==> config.mk <==
export PLATFORM = asap7
export DESIGN_NAME = cache_ctrl_flat
export DESIGN_NICKNAME = d
export VERILOG_FILES = /design/src/rtl/cache_ctrl_if.sv /design/src/rtl/cache_ctrl.sv /design/src/flat_wrapper.sv
export SDC_FILE = /design/constraint.sdc
export NUM_CORES = 1
export LEC_CHECK = 0
export BUFFER_PORTS_ARGS = -buffer_cell BUFx2_ASAP7_75t_R
export CORE_ASPECT_RATIO = 0.6
export CORE_MARGIN = 1
export CORE_UTILIZATION = 49
export CORNER = BC
export CTS_BUF_LIST = BUFx8_ASAP7_75t_R BUFx16f_ASAP7_75t_R
export CTS_CLUSTER_DIAMETER = 5
export CTS_CLUSTER_SIZE = 14
export DETAILED_ROUTE_END_ITERATION = 7
export PLACE_DENSITY = 0.75
export SYNTH_ARGS = -nofsm -noshare
export SYNTH_HDL_FRONTEND = slang
export SYNTH_SLANG_ARGS = --single-unit
==> constraint.sdc <==
# times in ps, capacitances in fF
create_clock -name clk -period 340 [get_ports clk]
set_input_delay 68 -clock clk [delete_from_list [all_inputs] [get_ports clk]]
set_output_delay 68 -clock clk [all_outputs]
set_load 10 [all_outputs]
==> src/rtl/cache_ctrl_if.sv <==
// Bundle of CPU, cache-array and main-memory signals around the cache controller.
// The controller takes the master view; the CPU/array/memory side takes the slave view.
interface cache_ctrl_if #(
    parameter int TAG_BITS = 22
);
    logic                cpu_req;
    logic                cpu_we;
    logic [31:0]         cpu_addr;
    logic [31:0]         cpu_din;
    logic [31:0]         cpu_dout;
    logic                cpu_ack;

    logic [31:0]         cache_addr;
    logic                cache_store;
    logic                cache_edit;
    logic                cache_invalid;
    logic [31:0]         cache_din;
    logic                cache_hit;
    logic [31:0]         cache_dout;
    logic                cache_valid;
    logic                cache_dirty;
    logic [TAG_BITS-1:0] cache_tag;

    logic                mem_cs;
    logic                mem_we;
    logic [31:0]         mem_addr;
    logic [31:0]         mem_din;
    logic [31:0]         mem_dout;
    logic                mem_ack;

    modport master (
        input  cpu_req, cpu_we, cpu_addr, cpu_din,
        output cpu_dout, cpu_ack,
        output cache_addr, cache_store, cache_edit, cache_invalid, cache_din,
        input  cache_hit, cache_dout, cache_valid, cache_dirty, cache_tag,
        output mem_cs, mem_we, mem_addr, mem_din,
        input  mem_dout, mem_ack
    );

    modport slave (
        output cpu_req, cpu_we, cpu_addr, cpu_din,
        input  cpu_dout, cpu_ack,
        input  cache_addr, cache_store, cache_edit, cache_invalid, cache_din,
        output cache_hit, cache_dout, cache_valid, cache_dirty, cache_tag,
        input  mem_cs, mem_we, mem_addr, mem_din,
        output mem_dout, mem_ack
    );
endinterface

==> src/rtl/cache_ctrl.sv <==
// Write-back, write-allocate controller for a direct-mapped line array that samples on negedge.
// Misses write back a dirty victim word by word, refill the line, then re-run the lookup.
module cache_ctrl #(
    parameter int TAG_BITS         = 22,
    parameter int LINE_WORDS       = 4,
    parameter int LINE_WORDS_WIDTH = 2
) (
    input  logic          clk,
    input  logic          rst,
    cache_ctrl_if.master  bus
);
    localparam int ADDR_BITS = 32;
    localparam int IDX_BITS  = ADDR_BITS - TAG_BITS - LINE_WORDS_WIDTH - 2;

    typedef enum logic [2:0] {IDLE, LOOKUP, COMPARE, WB_READ, WB_WRITE, AL_READ, AL_STORE} state_t;
    typedef logic [LINE_WORDS_WIDTH-1:0] wc_t;
    localparam wc_t WC_LAST = wc_t'(LINE_WORDS - 1);

    state_t                state_q;
    logic [ADDR_BITS-1:0]  addr_q;
    logic [31:0]           din_q;
    logic                  we_q;
    logic [TAG_BITS-1:0]   victim_tag_q;
    wc_t                   wc_q;

    logic [31:0]           cpu_dout_q;
    logic                  cpu_ack_q;
    logic [ADDR_BITS-1:0]  cache_addr_q;
    logic                  cache_store_q;
    logic                  cache_edit_q;
    logic [31:0]           cache_din_q;
    logic                  mem_cs_q;
    logic                  mem_we_q;
    logic [ADDR_BITS-1:0]  mem_addr_q;
    logic [31:0]           mem_din_q;

    logic [TAG_BITS-1:0]   req_tag;
    logic [IDX_BITS-1:0]   req_idx;
    wc_t                   wc_inc;

    assign req_tag = addr_q[ADDR_BITS-1 -: TAG_BITS];
    assign req_idx = addr_q[ADDR_BITS-TAG_BITS-1 -: IDX_BITS];
    assign wc_inc  = wc_q + wc_t'(1);

    function automatic logic [ADDR_BITS-1:0] line_word(input logic [TAG_BITS-1:0] tag,
                                                       input logic [IDX_BITS-1:0] idx,
                                                       input wc_t w);
        return {tag, idx, w, 2'b00};
    endfunction

    always_ff @(posedge clk) begin
        if (!rst) begin
            state_q       <= IDLE;
            addr_q        <= '0;
            din_q         <= '0;
            we_q          <= 1'b0;
            victim_tag_q  <= '0;
            wc_q          <= '0;
            cpu_dout_q    <= '0;
            cpu_ack_q     <= 1'b0;
            cache_addr_q  <= '0;
            cache_store_q <= 1'b0;
            cache_edit_q  <= 1'b0;
            cache_din_q   <= '0;
            mem_cs_q      <= 1'b0;
            mem_we_q      <= 1'b0;
            mem_addr_q    <= '0;
            mem_din_q     <= '0;
        end else begin
            case (state_q)
                IDLE: begin
                    cpu_ack_q <= 1'b0;
                    if (bus.cpu_req && !cpu_ack_q) begin
                        addr_q       <= bus.cpu_addr & 32'hFFFF_FFFC;
                        cache_addr_q <= bus.cpu_addr & 32'hFFFF_FFFC;
                        we_q         <= bus.cpu_we;
                        din_q        <= bus.cpu_din;
                        state_q      <= LOOKUP;
                    end
                end
                LOOKUP: begin
                    // Hit is already valid after the array's mid-cycle sample, so the
                    // edit strobe can be registered to land exactly in COMPARE.
                    cache_edit_q <= we_q & bus.cache_hit;
                    cache_din_q  <= din_q;
                    state_q      <= COMPARE;
                end
                COMPARE: begin
                    cache_edit_q <= 1'b0;
                    wc_q         <= '0;
                    if (bus.cache_hit) begin
                        if (!we_q) cpu_dout_q <= bus.cache_dout;
                        cpu_ack_q <= 1'b1;
                        state_q   <= IDLE;
                    end else if (bus.cache_valid && bus.cache_dirty) begin
                        victim_tag_q <= bus.cache_tag;
                        cache_addr_q <= line_word(bus.cache_tag, req_idx, '0);
                        state_q      <= WB_READ;
                    end else begin
                        mem_cs_q   <= 1'b1;
                        mem_we_q   <= 1'b0;
                        mem_addr_q <= line_word(req_tag, req_idx, '0);
                        state_q    <= AL_READ;
                    end
                end
                WB_READ: begin
                    mem_cs_q   <= 1'b1;
                    mem_we_q   <= 1'b1;
                    mem_addr_q <= cache_addr_q;
                    mem_din_q  <= bus.cache_dout;
                    state_q    <= WB_WRITE;
                end
                WB_WRITE: begin
                    if (bus.mem_ack) begin
                        wc_q <= wc_inc;
                        if (wc_q == WC_LAST) begin
                            mem_we_q   <= 1'b0;
                            mem_addr_q <= line_word(req_tag, req_idx, '0);
                            state_q    <= AL_READ;
                        end else begin
                            mem_cs_q     <= 1'b0;
                            mem_we_q     <= 1'b0;
                            cache_addr_q <= line_word(victim_tag_q, req_idx, wc_inc);
                            state_q      <= WB_READ;
                        end
                    end
                end
                AL_READ: begin
                    if (bus.mem_ack) begin
                        // cache_din doubles as the refill word buffer
                        cache_din_q   <= bus.mem_dout;
                        cache_store_q <= 1'b1;
                        cache_addr_q  <= line_word(req_tag, req_idx, wc_q);
                        mem_cs_q      <= 1'b0;
                        state_q       <= AL_STORE;
                    end
                end
                AL_STORE: begin
                    cache_store_q <= 1'b0;
                    wc_q          <= wc_inc;
                    if (wc_q == WC_LAST) begin
                        cache_addr_q <= addr_q;
                        state_q      <= LOOKUP;
                    end else begin
                        mem_cs_q   <= 1'b1;
                        mem_we_q   <= 1'b0;
                        mem_addr_q <= line_word(req_tag, req_idx, wc_inc);
                        state_q    <= AL_READ;
                    end
                end
                default: state_q <= IDLE;
            endcase
        end
    end

    assign bus.cpu_dout      = cpu_dout_q;
    assign bus.cpu_ack       = cpu_ack_q;
    assign bus.cache_addr    = cache_addr_q;
    assign bus.cache_store   = cache_store_q;
    assign bus.cache_edit    = cache_edit_q;
    assign bus.cache_invalid = 1'b0;
    assign bus.cache_din     = cache_din_q;
    assign bus.mem_cs        = mem_cs_q;
    assign bus.mem_we        = mem_we_q;
    assign bus.mem_addr      = mem_addr_q;
    assign bus.mem_din       = mem_din_q;
endmodule

==> src/flat_wrapper.sv <==
// flat-port wrapper written by rule: the top's interface ports become plain ports
module cache_ctrl_flat 
#(
    parameter int TAG_BITS         = 22,
    parameter int LINE_WORDS       = 4,
    parameter int LINE_WORDS_WIDTH = 2
)
  (clk, rst, bus_cpu_req, bus_cpu_we, bus_cpu_addr, bus_cpu_din, bus_cpu_dout, bus_cpu_ack, bus_cache_addr, bus_cache_store, bus_cache_edit, bus_cache_invalid, bus_cache_din, bus_cache_hit, bus_cache_dout, bus_cache_valid, bus_cache_dirty, bus_cache_tag, bus_mem_cs, bus_mem_we, bus_mem_addr, bus_mem_din, bus_mem_dout, bus_mem_ack);
  cache_ctrl_if #(.TAG_BITS(TAG_BITS)) bus_i ();
  input  logic clk;
  input  logic rst;
  input wire logic [$bits(bus_i.cpu_req)-1:0] bus_cpu_req;
  input wire logic [$bits(bus_i.cpu_we)-1:0] bus_cpu_we;
  input wire logic [$bits(bus_i.cpu_addr)-1:0] bus_cpu_addr;
  input wire logic [$bits(bus_i.cpu_din)-1:0] bus_cpu_din;
  output wire logic [$bits(bus_i.cpu_dout)-1:0] bus_cpu_dout;
  output wire logic [$bits(bus_i.cpu_ack)-1:0] bus_cpu_ack;
  output wire logic [$bits(bus_i.cache_addr)-1:0] bus_cache_addr;
  output wire logic [$bits(bus_i.cache_store)-1:0] bus_cache_store;
  output wire logic [$bits(bus_i.cache_edit)-1:0] bus_cache_edit;
  output wire logic [$bits(bus_i.cache_invalid)-1:0] bus_cache_invalid;
  output wire logic [$bits(bus_i.cache_din)-1:0] bus_cache_din;
  input wire logic [$bits(bus_i.cache_hit)-1:0] bus_cache_hit;
  input wire logic [$bits(bus_i.cache_dout)-1:0] bus_cache_dout;
  input wire logic [$bits(bus_i.cache_valid)-1:0] bus_cache_valid;
  input wire logic [$bits(bus_i.cache_dirty)-1:0] bus_cache_dirty;
  input wire logic [$bits(bus_i.cache_tag)-1:0] bus_cache_tag;
  output wire logic [$bits(bus_i.mem_cs)-1:0] bus_mem_cs;
  output wire logic [$bits(bus_i.mem_we)-1:0] bus_mem_we;
  output wire logic [$bits(bus_i.mem_addr)-1:0] bus_mem_addr;
  output wire logic [$bits(bus_i.mem_din)-1:0] bus_mem_din;
  input wire logic [$bits(bus_i.mem_dout)-1:0] bus_mem_dout;
  input wire logic [$bits(bus_i.mem_ack)-1:0] bus_mem_ack;
  assign bus_i.cpu_req = bus_cpu_req;
  assign bus_i.cpu_we = bus_cpu_we;
  assign bus_i.cpu_addr = bus_cpu_addr;
  assign bus_i.cpu_din = bus_cpu_din;
  assign bus_cpu_dout = bus_i.cpu_dout;
  assign bus_cpu_ack = bus_i.cpu_ack;
  assign bus_cache_addr = bus_i.cache_addr;
  assign bus_cache_store = bus_i.cache_store;
  assign bus_cache_edit = bus_i.cache_edit;
  assign bus_cache_invalid = bus_i.cache_invalid;
  assign bus_cache_din = bus_i.cache_din;
  assign bus_i.cache_hit = bus_cache_hit;
  assign bus_i.cache_dout = bus_cache_dout;
  assign bus_i.cache_valid = bus_cache_valid;
  assign bus_i.cache_dirty = bus_cache_dirty;
  assign bus_i.cache_tag = bus_cache_tag;
  assign bus_mem_cs = bus_i.mem_cs;
  assign bus_mem_we = bus_i.mem_we;
  assign bus_mem_addr = bus_i.mem_addr;
  assign bus_mem_din = bus_i.mem_din;
  assign bus_i.mem_dout = bus_mem_dout;
  assign bus_i.mem_ack = bus_mem_ack;
  cache_ctrl #(.TAG_BITS(TAG_BITS), .LINE_WORDS(LINE_WORDS), .LINE_WORDS_WIDTH(LINE_WORDS_WIDTH)) u_core (.clk(clk), .rst(rst), .bus(bus_i));
endmodule
==> asap7_excerpts/config.mk <==
# Some lines of asap7/config.mk
# A value set with ?= is a default, which the design's own settings replace.
export DONT_USE_CELLS          = *x1p*_ASAP7* *xp*_ASAP7*
export DONT_USE_CELLS          += SDF* ICG*
export PLACE_DENSITY ?= 0.60
export MIN_ROUTING_LAYER       ?= M2
export MIN_CLK_ROUTING_LAYER   ?= M4
export MAX_ROUTING_LAYER       ?= M7
==> asap7_excerpts/tech.lef <==
# Some lines of asap7/lef/asap7_tech_1x_201209.lef
LAYER M2
  TYPE ROUTING ;
  DIRECTION HORIZONTAL ;
  WIDTH 0.018 ;
  PITCH 0.045 0.036 ;
END M2
LAYER M3
  TYPE ROUTING ;
  DIRECTION VERTICAL ;
  PITCH 0.036 ;
  WIDTH 0.018 ;
END M3
LAYER M4
  TYPE ROUTING ;
  DIRECTION HORIZONTAL ;
  PITCH 0.048 ;
  WIDTH 0.024 ;
END M4
LAYER M5
  TYPE ROUTING ;
  DIRECTION VERTICAL ;
  PITCH 0.048 ;
  WIDTH 0.024 ;
END M5
LAYER M6
  TYPE ROUTING ;
  DIRECTION HORIZONTAL ;
  PITCH 0.064 ;
  WIDTH 0.032 ;
END M6
LAYER M7
  TYPE ROUTING ;
  DIRECTION VERTICAL ;
  PITCH 0.064 ;
  WIDTH 0.032 ;
  TYPE ROUTING ;
  DIRECTION VERTICAL ;
END M7
# Some lines of asap7/lef/asap7sc7p5t_28_R_1x_220121a.lef
SITE asap7sc7p5t
  CLASS CORE ;
  SIZE 0.054 BY 0.270 ;
END asap7sc7p5t
==> asap7_excerpts/setRC.tcl <==
# Some lines of asap7/setRC.tcl
# kohm/um and fF/um, for estimates until the routed wires are extracted.
set_layer_rc -layer M2 -resistance 4.62311E-02 -capacitance 1.84542E-01
set_layer_rc -layer M3 -resistance 3.63251E-02 -capacitance 1.53955E-01
set_layer_rc -layer M4 -resistance 2.03083E-02 -capacitance 1.89434E-01
set_layer_rc -layer M5 -resistance 1.93005E-02 -capacitance 1.71593E-01
set_layer_rc -layer M6 -resistance 1.18619E-02 -capacitance 1.76146E-01
set_layer_rc -layer M7 -resistance 1.25311E-02 -capacitance 1.47030E-01
set_wire_rc -signal -resistance 3.23151E-02 -capacitance 1.73323E-01
set_wire_rc -clock -resistance 5.13971E-02 -capacitance 1.44549E-01
==> asap7_excerpts/cells.lib <==
/* An excerpt, not the whole library; the values are those that the flow read. Cells: for some kinds
   of gate, the type with the most total area after synthesis of run 1. Some cells of the worst
   setup path after synthesis of run 1 are included. Delay tables are given for some arcs of that
   path. Further tables are examples, with their first few index points only. Units and nominal
   conditions, the same in each file, are given once. Everything else is left out. */
/* asap7/lib/NLDM/asap7sc7p5t_AO_RVT_FF_nldm_211120.lib.gz */
library (asap7sc7p5t_AO_RVT_FF_nldm_211120) {
  delay_model : table_lookup;
  capacitive_load_unit (1,ff);
  leakage_power_unit : "1pW";
  time_unit : "1ps";
  voltage_unit : "1V";
  nom_temperature : 0;
  nom_voltage : 0.77;
  operating_conditions (PVT_0P77V_0C) {
    process : 1;
    temperature : 0;
    voltage : 0.77;
  }
  lu_table_template (delay_template_7x7_x1) {
    variable_1 : input_net_transition;
    variable_2 : total_output_net_capacitance;
  }
  cell (AO21x1_ASAP7_75t_R) {
    area : 0.08748;
    leakage_power () {
      value : 82.0151;
    }
    pin (Y) {
      direction : output;
      function : "(A1 * A2) + (B)";
      timing () {
        related_pin : "A1";
        timing_sense : positive_unate;
        timing_type : combinational;
        cell_fall (delay_template_7x7_x1) {
          index_1 ("5, 10, 20, 40, 80, 160, 320");
          index_2 ("0.72, 1.44, 2.88, 5.76, 11.52, 23.04, 46.08");
          values ( \
            "14.2571, 16.4411, 20.2241, 27.1479, 40.5492, 67.1766, 120.356", \
            "15.7496, 17.9323, 21.7202, 28.649, 42.0583, 68.6894, 121.87", \
            "18.6259, 20.8265, 24.6215, 31.5558, 44.9752, 71.6158, 124.8", \
            "22.8343, 25.0844, 28.9883, 36.0342, 49.4996, 76.1285, 129.303", \
            "28.8652, 31.261, 35.103, 42.2648, 55.7363, 82.5066, 135.692", \
            "37.7409, 40.306, 44.4185, 51.5643, 65.0574, 91.8543, 145.171", \
            "51.3679, 54.197, 58.655, 65.942, 79.5256, 106.239, 159.547" \
          );
        }
      }
    }
    pin (A1) {
      direction : input;
      capacitance : 0.620008;
    }
    pin (A2) {
      direction : input;
      capacitance : 0.634173;
    }
    pin (B) {
      direction : input;
      capacitance : 0.634463;
    }
  }
}
/* asap7/lib/NLDM/asap7sc7p5t_INVBUF_RVT_FF_nldm_220122.lib.gz */
library (asap7sc7p5t_INVBUF_RVT_FF_nldm_211120) {
  lu_table_template (delay_template_7x7_x1) {
    variable_1 : input_net_transition;
    variable_2 : total_output_net_capacitance;
  }
  cell (BUFx6f_ASAP7_75t_R) {
    area : 0.1458;
    pin (Y) {
      direction : output;
      function : "A";
      timing () {
        related_pin : "A";
        timing_sense : positive_unate;
        timing_type : combinational;
        cell_fall (delay_template_7x7_x1) {
          index_1 ("5, 10, 20, 40, 80, 160, 320");
          index_2 ("2.88, 5.76, 11.52, 23.04, 46.08, 92.16, 184.32");
          values ( \
            "11.6621, 13.293, 16.0337, 20.8956, 30.1405, 48.369, 84.7359", \
            "13.3651, 14.9841, 17.745, 22.5971, 31.841, 50.0699, 86.4332", \
            "16.4406, 18.0847, 20.795, 25.6444, 34.9128, 53.1437, 89.5148", \
            "20.8547, 22.59, 25.426, 30.38, 39.6808, 57.9089, 94.2168", \
            "27.0463, 28.9333, 31.9833, 37.1106, 46.4456, 64.7215, 101.006", \
            "35.7222, 37.8226, 41.1084, 46.4533, 55.8543, 74.0139, 110.301", \
            "48.2373, 50.5824, 54.2681, 60.1279, 69.7688, 87.9994, 124.265" \
          );
        }
      }
    }
    pin (A) {
      direction : input;
      capacitance : 1.33316;
    }
  }
}
/* asap7/lib/NLDM/asap7sc7p5t_OA_RVT_FF_nldm_211120.lib.gz */
library (asap7sc7p5t_OA_RVT_FF_nldm_211120) {
  power_lut_template (power_template_7x7_x1) {
    variable_1 : input_transition_time;
    variable_2 : total_output_net_capacitance;
  }
  cell (OA211x2_ASAP7_75t_R) {
    area : 0.11664;
    leakage_power () {
      value : 109.87;
    }
    pin (Y) {
      direction : output;
      function : "(A1 * B * C) + (A2 * B * C)";
      internal_power () {
        related_pin : "C";
        when : "(!A1 * A2 * B)";
        rise_power (power_template_7x7_x1) {
          index_1 ("5, 10");
          index_2 ("1.44, 2.88, 5.76");
          values ( \
            "0.241871, 0.248194, 0.257926", \
            "0.239628, 0.245737, 0.255553" \
          );
        }
      }
    }
    pin (A1) {
      direction : input;
      capacitance : 0.541166;
    }
    pin (A2) {
      direction : input;
      capacitance : 0.570419;
    }
    pin (B) {
      direction : input;
      capacitance : 0.437017;
    }
    pin (C) {
      direction : input;
      capacitance : 0.447261;
    }
  }
}
/* asap7/lib/NLDM/asap7sc7p5t_SIMPLE_RVT_FF_nldm_211120.lib.gz */
library (asap7sc7p5t_SIMPLE_RVT_FF_nldm_250407) {
  lu_table_template (delay_template_7x7) {
    variable_1 : input_net_transition;
    variable_2 : total_output_net_capacitance;
  }
  cell (NAND2x1_ASAP7_75t_R) {
    area : 0.08748;
    cell_leakage_power : 73.0228;
    leakage_power () {
      value : 73.0228;
    }
    pin (Y) {
      direction : output;
      function : "(!A) + (!B)";
      timing () {
        related_pin : "B";
        timing_sense : negative_unate;
        timing_type : combinational;
        cell_fall (delay_template_7x7) {
          index_1 ("5, 10, 20, 40, 80, 160, 320");
          index_2 ("0.72, 1.44, 2.88, 5.76, 11.52, 23.04, 46.08");
          values ( \
            "5.07962, 6.60964, 9.56679, 15.401, 26.994, 50.1675, 96.4414", \
            "6.2146, 8.04685, 11.0664, 16.9149, 28.5445, 51.6913, 98.0291", \
            "7.52647, 9.95867, 13.8238, 19.9753, 31.6101, 54.7895, 101.113", \
            "9.01385, 12.2779, 17.3905, 25.3686, 37.7962, 60.9974, 107.375", \
            "10.4924, 14.7092, 21.5665, 32.2384, 48.427, 73.4517, 119.847", \
            "11.2839, 16.9624, 26.0131, 40.2937, 61.8858, 94.5008, 144.766", \
            "10.0819, 17.6799, 29.8127, 48.5209, 77.6413, 121.129, 186.739" \
          );
        }
      }
    }
    pin (A) {
      direction : input;
      capacitance : 1.07898;
    }
    pin (B) {
      direction : input;
      capacitance : 1.08055;
    }
  }
}
/* asap7/lib/NLDM/asap7sc7p5t_SEQ_RVT_FF_nldm_220123.lib */
library (asap7sc7p5t_SEQ_RVT_FF_nldm_220123) {
  power_lut_template (passive_power_template_7x1) {
    variable_1 : input_transition_time;
  }
  cell (DFFHQNx1_ASAP7_75t_R) {
    area : 0.2916;
    leakage_power () {
      value : 150.698;
    }
    pin (QN) {
      direction : output;
      function : "IQN";
    }
    pin (CLK) {
      direction : input;
      capacitance : 0.52201;
      internal_power () {
        when : "(!D * !QN)";
        fall_power (passive_power_template_7x1) {
          index_1 ("5, 10");
          values ( \
            "0.729938, 0.724046" \
          );
        }
      }
    }
    pin (D) {
      direction : input;
      capacitance : 0.62135;
    }
    ff (IQN,IQNN) {
      clocked_on : "CLK";
      next_state : "!D";
    }
  }
}
# Use of the excerpt's cells after synthesis of run 1
# synth_cell_usage
lib_cell	count	area_um2
DFFHQNx1	251	73.192
OA211x2	243	28.344
NAND2x1	193	16.884
AO21x1	102	8.923
BUFx6f	8	1.166
types not in the excerpt (29)	585	47.881
total	1382	176.389

# Cell delays on the worst setup path before layout of run 1
# OpenSTA, ideal clock, no wires.
# synth_launch
path_type	input to register
port_arrival_ps	68.0
# synth_arcs
lib_cell	pins	edge_in_out	input_slew_ps	fanout	output_load_fF	arc_delay_ps
AND3x1	C -> Y	rise -> rise	0.0	2	1.65	19.7
NAND2x1	B -> Y	rise -> fall	14.5	3	1.43	8.9
OA211x2	B -> Y	fall -> fall	11.9	1	1.33	27.5
BUFx6f	A -> Y	fall -> fall	11.0	10	8.58	16.6
BUFx4f	A -> Y	fall -> fall	10.7	10	6.21	17.2
AO21x1	A1 -> Y	fall -> fall	11.1	1	0.43	15.2
OA211x2	B -> Y	fall -> fall	6.9	1	0.62	24.5
# synth_path_end
arrival_ps	197.7
required_ps	329.9
slack_ps	132.2

==> impl_metrics.json, run 1 <==
{
  "row_count": 54,
  "path_class": "reg2reg",
  "initial_core_util_pct": 49.46,
  "drtPass1Iterations": 4,
  "cts-htree-levels": 1,
  "critPathSlowestCell": "DFFHQNx1",
  "cts_resized": 0,
  "yosysSeqAreaShare_pct": 41.49,
  "antenna_left": 0,
  "worst_slew_pin_slew_ps": 162.8,
  "numCtsBuffers": 31,
  "finalNetCount": 1789,
  "clkSinkCount": 251,
  "antenna_cells": 0,
  "avgSynthCellArea_sq_um": 0.1276,
  "clk_pin_slew_worst_paths_ps": 10,
  "core_area_sq_um": 356.7,
  "grt_max_degree": 65,
  "ctsHoldBuffers": 0,
  "synthFlopType": "DFFHQNx1",
  "cts_root_buf": "BUFx8",
  "wl_per_cell_um": 2.509,
  "overflow": 0,
  "worstPathMaxFanout": 24,
  "ir_worst_vdd_mv": 5.222,
  "via_count": 13860,
  "grt_pass1_vias": 12810,
  "grt_setup_unrepaired": "false",
  "cts_tree": "built",
  "hold_class": "in2reg",
  "hold_slack_ps": 10.93,
  "gp_congestion": 0.5620,
  "dieArea_sq_um": 442.3,
  "dpl.hpwl_um": 2971,
  "design_area_sq_um": 209.0,
  "syn-cell-area_sq_um": 176.4,
  "status": "finished, final reports clean",
  "p_leak_uw": 0.1384,
  "worstPathArrival_ps": 372,
  "async_flop_share_pct": 0,
  "power.density_nw_per_um2": 18520,
  "crit_family": "compound AO/OA/AOI/OAI gates",
  "maxSlewViolCount": 0,
  "cp-start-kind": "register",
  "drive_above_1_share_pct": 47.89,
  "track_usage_pct": 11.67,
  "die_w_um": 26.49,
  "crit_required_ps": 402,
  "slowest_delay_ps": 68,
  "drc": 0,
  "syn_inst": 1382,
  "setup_viol": 0,
  "fin_crit_sh_pct": 91.38,
  "crit_top_cell": "OA211x2",
  "chipHeight_um": 16.70,
  "slew_headroom_pct": 49.14,
  "placed_area_sq_um": 195.0,
  "cp_cell_sequence": "INVx1, NAND2x1, OA211x2, NAND2x2, OA211x2",
  "clk-insertion-delay-late_ps": 77,
  "max-cap-violations": 0,
  "area_delta_synth_final_pct": 18.49,
  "ios": 324,
  "crit_path_end_kind": "register",
  "portBuffers": 316,
  "synth-seq-cells": 251,
  "drt_wl_total_um": 4426,
  "fmaxAchievable_mhz": 3219,
  "finClkSkew_ps": 7.881,
  "ys_types": 34,
  "final_common_cell": "BUFx2",
  "cts_setup_buffers": 0,
  "drt_iter0_markers": 406,
  "final_hold_viol_count": 0,
  "path_buf_inv": 1,
  "clk_path_buf_depth": 3,
  "setup_tns_ps": 0,
  "final_cell_mix": "315 x BUFx2, 250 x DFFHQNx1, 243 x OA211x2",
  "synth_warnings": 1,
  "grt_pass1_wl_um": 6719,
  "period_needed_ps": 310.7,
  "viasPerCell": 7.858
}
==> registers in the layout, summed over array words and instances, names as in the netlist <==
signal and count:
u_core.we_q 1, u_core.bus.mem_cs 1, u_core.victim_tag_q 22, u_core.din_q 32, u_core.bus.cache_edit 1, u_core.addr_q 30, u_core.bus.cache_store 1, u_core.bus.mem_din 32
u_core.bus.mem_we 1, u_core.wc_q 2, u_core.bus.mem_addr 30, u_core.bus.cpu_ack 1, u_core.bus.cache_addr 30, u_core.bus.cache_din 32, u_core.bus.cpu_dout 32, u_core.state_q 3
==> final timing paths <==
check / startpoint / end / slack [ps] / cells after the start
max reg2reg: u_core.state_q[1] / u_core.bus.cache_addr[12] / 29 / 5
max: u_core.state_q[1] / u_core.bus.cache_addr[12] / 29 / 5
min reg2reg: u_core.bus.cache_addr[3] / u_core.bus.mem_addr[3] / 43 / 2
min: bus_cpu_din[3] / u_core.din_q[3] / 11 / 2
==> layer usage <==
layer,part of all wire [%],track usage [%],vias to the layer above,wire length [um]
M6,0.045,0.05598,0,2
M1,-,-,5239,-
M3,43,21.07,1002,1907
M4,13,5.804,291,584
M2,36,25.97,7326,1611
M5,7.2,4.895,4,320
M7,0,0,-,0
==> through the flow <==
stage                     total power (uW)  utilization (%)  worst slack [ps]  cells
after floorplan                       2160                -             132.2   1386
after global placement                2302            54.68             44.22   1706
after detailed placement              2308            54.68             43.01   1706
after CTS                             3874            58.60             38.90   1764
after global routing                  3954            58.60             24.94   1764
final                                 3870            58.60             29.32   1764
==> cell type report <==
cell class / instances / area (sq um)
well taps: 108 / 3.149
fillers: 1828 / 147.7
clock buffers: 37 / 11.28
inverters: 174 / 7.655
multi-input cells: 820 / 84.24
tie cells: 5 / 0.2187
flip-flops and latches: 251 / 73.21
clock inverters: 21 / 2.697
repair buffers: 348 / 26.55
==> worst reg2reg max path: stages (launching register included) <==
cell      delay (ps)
DFFHQNx1          68
INVx1             57
NAND2x1           17
OA211x2           52
NAND2x2           66
OA211x2           35
==> Yosys cell counts, drive strengths merged (21+ instances only) <==
master  count  area share [%]
OA211     243              16
BUF       136             6.4
OA21       95             5.5
AO21      102             5.1
DFFHQN    251              41
AND2       26             1.3
AO221      21             1.7
OAI22      22             1.8
INV       174             4.3
NAND2     196             9.8
AND3       27             1.4
NOR2       33             1.6
==> power by group <==
group | internal, uW | switching, uW | total (uW)
Sequential | 1280 | 69.9 | 1350
Clock | 990 | 598 | 1590
Combinational | 382 | 548 | 930
Total | 2650 | 1220 | 3870
==> logic make-up after synthesis <==
group           count (synthesis)  synth area share (%)
compound gates                499                 31.32
simple gates                  319                 16.23
buf+inv                       310                 10.75
flops                         251                 41.49
xor+xnor                        2                0.1818
other cells                     1               0.02480
Power figures use the tool's default switching activity.
==> run 2, diff against run 1 <==
- CORE_UTILIZATION: 49 -> 29
- PLACE_DENSITY: 0.75 -> unset
- SETUP_SLACK_MARGIN: unset -> 40.0
==> run 2 against run 1 <==
Clock power rose by 16%; utilization fell by 23 points; worst setup slack improved by 37 ps; global-route usage fell by 3.5 points; combinational power rose by 1%; die area rose by 61%; clock skew fell by 1.8 ps; critical path depth rose by 2; sequential share of layout area fell by 0.86 points; largest cell class unchanged; largest power group unchanged; highest routed layer unchanged.
==> impl_metrics.json, run 2 (synthesis results as in run 1) <==
{
  "multi_input_area_sq_um": 84.24,
  "worst_slew_pin_slew_ps": 130.6,
  "antenna_left": 0,
  "fin_crit_sh_pct": 80.40,
  "status": "finished, final reports clean",
  "cts-htree-levels": 2,
  "grt_pass1_vias": 12830,
  "worstPathMaxFanout": 30,
  "worst_slack_ps": 66.65,
  "gp_congestion": 0.5617,
  "worstPathArrival_ps": 331,
  "viasPerCell": 7.593,
  "setup_viol": 0,
  "dr_wl_m4_um": 604,
  "final_hold_viol_count": 0,
  "path_class": "reg2reg",
  "drt_iter0_markers": 333,
  "antenna_cells": 0,
  "cts_root_buf": "BUFx8",
  "final_cell_mix": "315 x BUFx2, 250 x DFFHQNx1, 243 x OA211x2",
  "grt_max_degree": 69,
  "numCtsBuffers": 37,
  "drtPass1Iterations": 4,
  "dieArea_sq_um": 714.1,
  "area_delta_synth_final_pct": 21.46,
  "power.density_nw_per_um2": 19270,
  "place_ws_ps": 66.79,
  "chipHeight_um": 21.10,
  "m3_wirelength_um": 2066,
  "clkSinkCount": 251,
  "initial_core_util_pct": 29.34,
  "clk-insertion-delay-late_ps": 70,
  "drive_above_1_share_pct": 48.38,
  "final_common_cell": "BUFx2",
  "via_count": 14020,
  "ctsHoldBuffers": 0,
  "clk_path_buf_depth": 3,
  "p_leak_uw": 0.1416,
  "ios": 324,
  "grt_pass1_wl_um": 7385,
  "dpl.hpwl_um": 3449,
  "max-cap-violations": 0,
  "hold_class": "in2reg",
  "crit_path_end_kind": "register",
  "slew_headroom_pct": 59.18,
  "power_uw": 4128,
  "overflow": 0,
  "drc": 0,
  "portBuffers": 316,
  "regArea_sq_um": 73.21,
  "grt_setup_unrepaired": "false",
  "finalNetCount": 1800,
  "cp-start-kind": "register",
  "setup_tns_ps": 0,
  "maxSlewViolCount": 0,
  "cts_tree": "built",
  "placed_area_sq_um": 197.5,
  "finClkSkew_ps": 6.129,
  "wl_m2_um": 2031,
  "wl_per_cell_um": 2.705,
  "num-fill-cells": 2809,
  "clk_pin_slew_worst_paths_ps": 12,
  "cts_resized": 0,
  "crit_required_ps": 398,
  "ir_worst_vdd_mv": 4.868,
  "die_w_um": 33.84,
  "cts_setup_buffers": 0,
  "core_area_sq_um": 601.1,
  "rrSetupSlack_ps": 67,
  "design_area_sq_um": 214.2,
  "fmaxAchievable_mhz": 3658,
  "track_usage_pct": 8.186,
  "period_needed_ps": 273.3,
  "row_count": 70,
  "drt_wl_total_um": 4994
}
[run 2: cell count changes in the layout (fill, tap and decap cells not counted), sizes merged]
cell / change
BUF: +15
CKINVDC: +1
INV: -2
[run 2: final cells by class]
cell class / instances / area share [%]
clock buffer: 47 / 6.424
timing repair buffer: 353 / 12.62
multi-input combinational: 820 / 39.32
tap: 176 / 2.396
clock inverter: 20 / 1.388
tie: 5 / 0.1021
inverter: 174 / 3.573
sequential: 251 / 34.17
[run 2: routing by layer]
| metal | global-route usage (%) | vias to the layer above | part of all wire [%] |
|---|---|---|---|
| M2 | 19.19 | 7486 | 41 |
| M6 | 0 | 0 | 0.060 |
| M3 | 14.22 | 969 | 41 |
| M5 | 3.025 | 6 | 5.8 |
| M4 | 4.096 | 292 | 12 |
| M7 | 0 | - | 0 |
| M1 | - | 5264 | - |
[run 2: report_power, final]
group	internal [uW]	switching, uW	leakage [uW]
logic	381	557	0.0851
registers	1290	67.8	0.0410
clock network	1180	656	0.0156
total	2850	1280	0.142
[run 2: per-stage QoR]
step	hold slack, ps	utilization, %	instances
finish	16.21	35.64	1846
global route	13.77	35.64	1846
CTS	14.37	35.64	1846
detailed placement	48.60	32.85	1779
global placement	48.41	32.85	1779
floorplan	47.11	-	1386
[run 2: critical path: stages (launching register included)]
cell      delay [ps]
DFFHQNx1          41
BUFx6f            21
INVx1             33
NAND2x1           27
OA211x2           40
BUFx6f            24
AND4x1            29
OA21x2            16
[run 2: worst paths after layout]
path	start	cells past startpoint	endpoint
max	u_core.state_q[1]	7	u_core.bus.cache_addr[7]
min	bus_cpu_din[16]	2	u_core.din_q[16]
max reg2reg	u_core.state_q[1]	7	u_core.bus.cache_addr[7]
min reg2reg	u_core.bus.cache_addr[3]	2	u_core.bus.mem_addr[3]
==> run 3, diff against run 2 <==
- clock period: 340 -> 280 ps (I/O delays scaled with it)
==> run 3 against run 2 <==
Combinational power grew 24%; clock-buffer cell count shrank 5; total power grew 20%; highest routed layer is now M5; die area is the same; utilization grew 0.49 points; critical path type unchanged; via count grew 0.77%; first-iteration DRC count grew 44%; non-clock buffer count grew 27; largest cell class unchanged; critical endpoint is now u_core.bus.cache_din[25]; cell area grew 1.4%; critical path depth is the same.
==> impl_metrics.json, run 3 (synthesis results as in run 1) <==
{
  "min_to": "u_core.din_q[30]",
  "worst_slew_pin_slew_ps": 177.4,
  "worstPathArrival_ps": 305,
  "cts_root_buf": "BUFx8",
  "drt_wl_total_um": 4972,
  "period_needed_ps": 242.1,
  "r2r_cells": 7,
  "core_area_sq_um": 601.1,
  "fmaxAchievable_mhz": 4130,
  "via_count": 14130,
  "final_common_cell": "BUFx2",
  "min_from": "bus_cpu_din[30]",
  "grt_max_degree": 75,
  "hold_slack_ps": 4.148,
  "overflow": 0,
  "hold_class": "in2reg",
  "finClkSkew_ps": 6.759,
  "path_class": "reg2reg",
  "worst_slack_ps": 37.86,
  "clk_pin_slew_worst_paths_ps": 10,
  "antenna_cells": 0,
  "dieArea_sq_um": 714.1,
  "final_hold_viol_count": 0,
  "row_count": 70,
  "grt_setup_unrepaired": "true",
  "p_leak_uw": 0.1438,
  "cp-start-kind": "register",
  "ir_worst_vdd_mv": 6.162,
  "place_ws_ps": 26.40,
  "viasPerCell": 7.533,
  "drive_above_1_share_pct": 49.03,
  "finalNetCount": 1828,
  "final_cell_mix": "329 x BUFx2, 249 x DFFHQNx1, 243 x OA211x2",
  "numCtsBuffers": 37,
  "maxSlewViolCount": 0,
  "portBuffers": 316,
  "reg2reg_from": "u_core.state_q[2]",
  "drc": 0,
  "cts-htree-levels": 2,
  "cts_tree": "built",
  "chipHeight_um": 21.10,
  "area_delta_synth_final_pct": 23.13,
  "dpl.hpwl_um": 3437,
  "gp_congestion": 0.5618,
  "clkSinkCount": 251,
  "rr_endpoint": "u_core.bus.cache_din[25]",
  "setup_viol": 0,
  "grt_pass1_vias": 12570,
  "max-cap-violations": 0,
  "ios": 324,
  "crit_path_end_kind": "register",
  "worstPathMaxFanout": 51,
  "die_w_um": 33.84,
  "antenna_left": 0,
  "setup_tns_ps": 0,
  "drt_iter0_markers": 481,
  "drtPass1Iterations": 4,
  "wl_per_cell_um": 2.652,
  "slew_headroom_pct": 44.57,
  "clk-insertion-delay-late_ps": 71,
  "power.density_nw_per_um2": 22770,
  "track_usage_pct": 8.104,
  "hold_depth": 2,
  "clk_path_buf_depth": 3,
  "fin_crit_sh_pct": 86.48,
  "initial_core_util_pct": 29.34,
  "rrSetupSlack_ps": 38,
  "status": "finished, final reports clean",
  "crit_required_ps": 342,
  "grt_pass1_wl_um": 7278
}
-- run 3: metal layers --
| layer | routed length (um) | share of wire, % | global-route usage, % |
|---|---|---|---|
| M7 | 0 | 0 | 0 |
| M6 | 0 | 0 | 0 |
| M5 | 248 | 5.0 | 2.642 |
| M4 | 603 | 12 | 3.952 |
| M3 | 2057 | 41 | 13.79 |
| M2 | 2063 | 41 | 19.75 |
-- run 3: critical path, stage by stage (launching register included) --
cell and delay [ps]:
DFFHQNx2 50, BUFx6f 19, BUFx3 14, OR3x2 25
BUFx6f 19, NAND2x1 24, OA21x2 19, OA211x2 19
-- run 3: worst max path at each step --
| stage | end | cells past startpoint | slack, ps | startpoint |
|---|---|---|---|---|
| finish | u_core.bus.cache_din[25] | 7 | 38 | u_core.state_q[2] |
| global route | u_core.din_q[6] | 6 | 39 | u_core.state_q[1] |
| CTS | u_core.bus.cache_addr[26] | 7 | 41 | u_core.state_q[0] |
| detailed placement | u_core.bus.cache_addr[18] | 6 | 26 | u_core.state_q[0] |
| global placement | u_core.bus.cache_addr[19] | 6 | 27 | u_core.state_q[0] |
| floorplan | u_core.bus.mem_addr[11] | 7 | 76 | u_core.wc_q[0] |
-- run 3: layout make-up --
type | count | area [sq um]
fillers | 2846 | 384.0
multi-input cells | 821 | 84.45
flip-flops and latches | 251 | 73.22
repair buffers | 380 | 29.58
clock buffers | 42 | 12.45
inverters | 174 | 7.655
well taps | 176 | 5.132
clock inverters | 26 | 4.476
tie cells | 5 | 0.2187
-- run 3: power breakdown --
part	internal [uW]	leakage [uW]	switching, uW
clock network	1330	0.0147	813
logic	478	0.0881	684
registers	1560	0.0410	82.9
total	3370	0.144	1580
-- run 3: repair_timing --
action | in CTS | in global routing
hold buffers | 0 | 14
pin swaps | 2 | 2
cloned | 1 | 0
endpoints found under the hold margin | 0 | 17
setup buffers | 5 | 2
resized for setup | 3 | 6
endpoints found under the setup margin | 32 | 54
-- run 3: through the flow --
step / cell area [sq um] / utilization, % / cells / power, uW
after floorplan: 176.6 / - / 1386 / 2623
after global placement: 198.2 / 32.97 / 1785 / 2819
after detailed placement: 198.2 / 32.97 / 1785 / 2825
after CTS: 215.8 / 35.90 / 1859 / 4957
after global routing: 217.2 / 36.13 / 1875 / 5069
final: 217.2 / 36.13 / 1875 / 4945
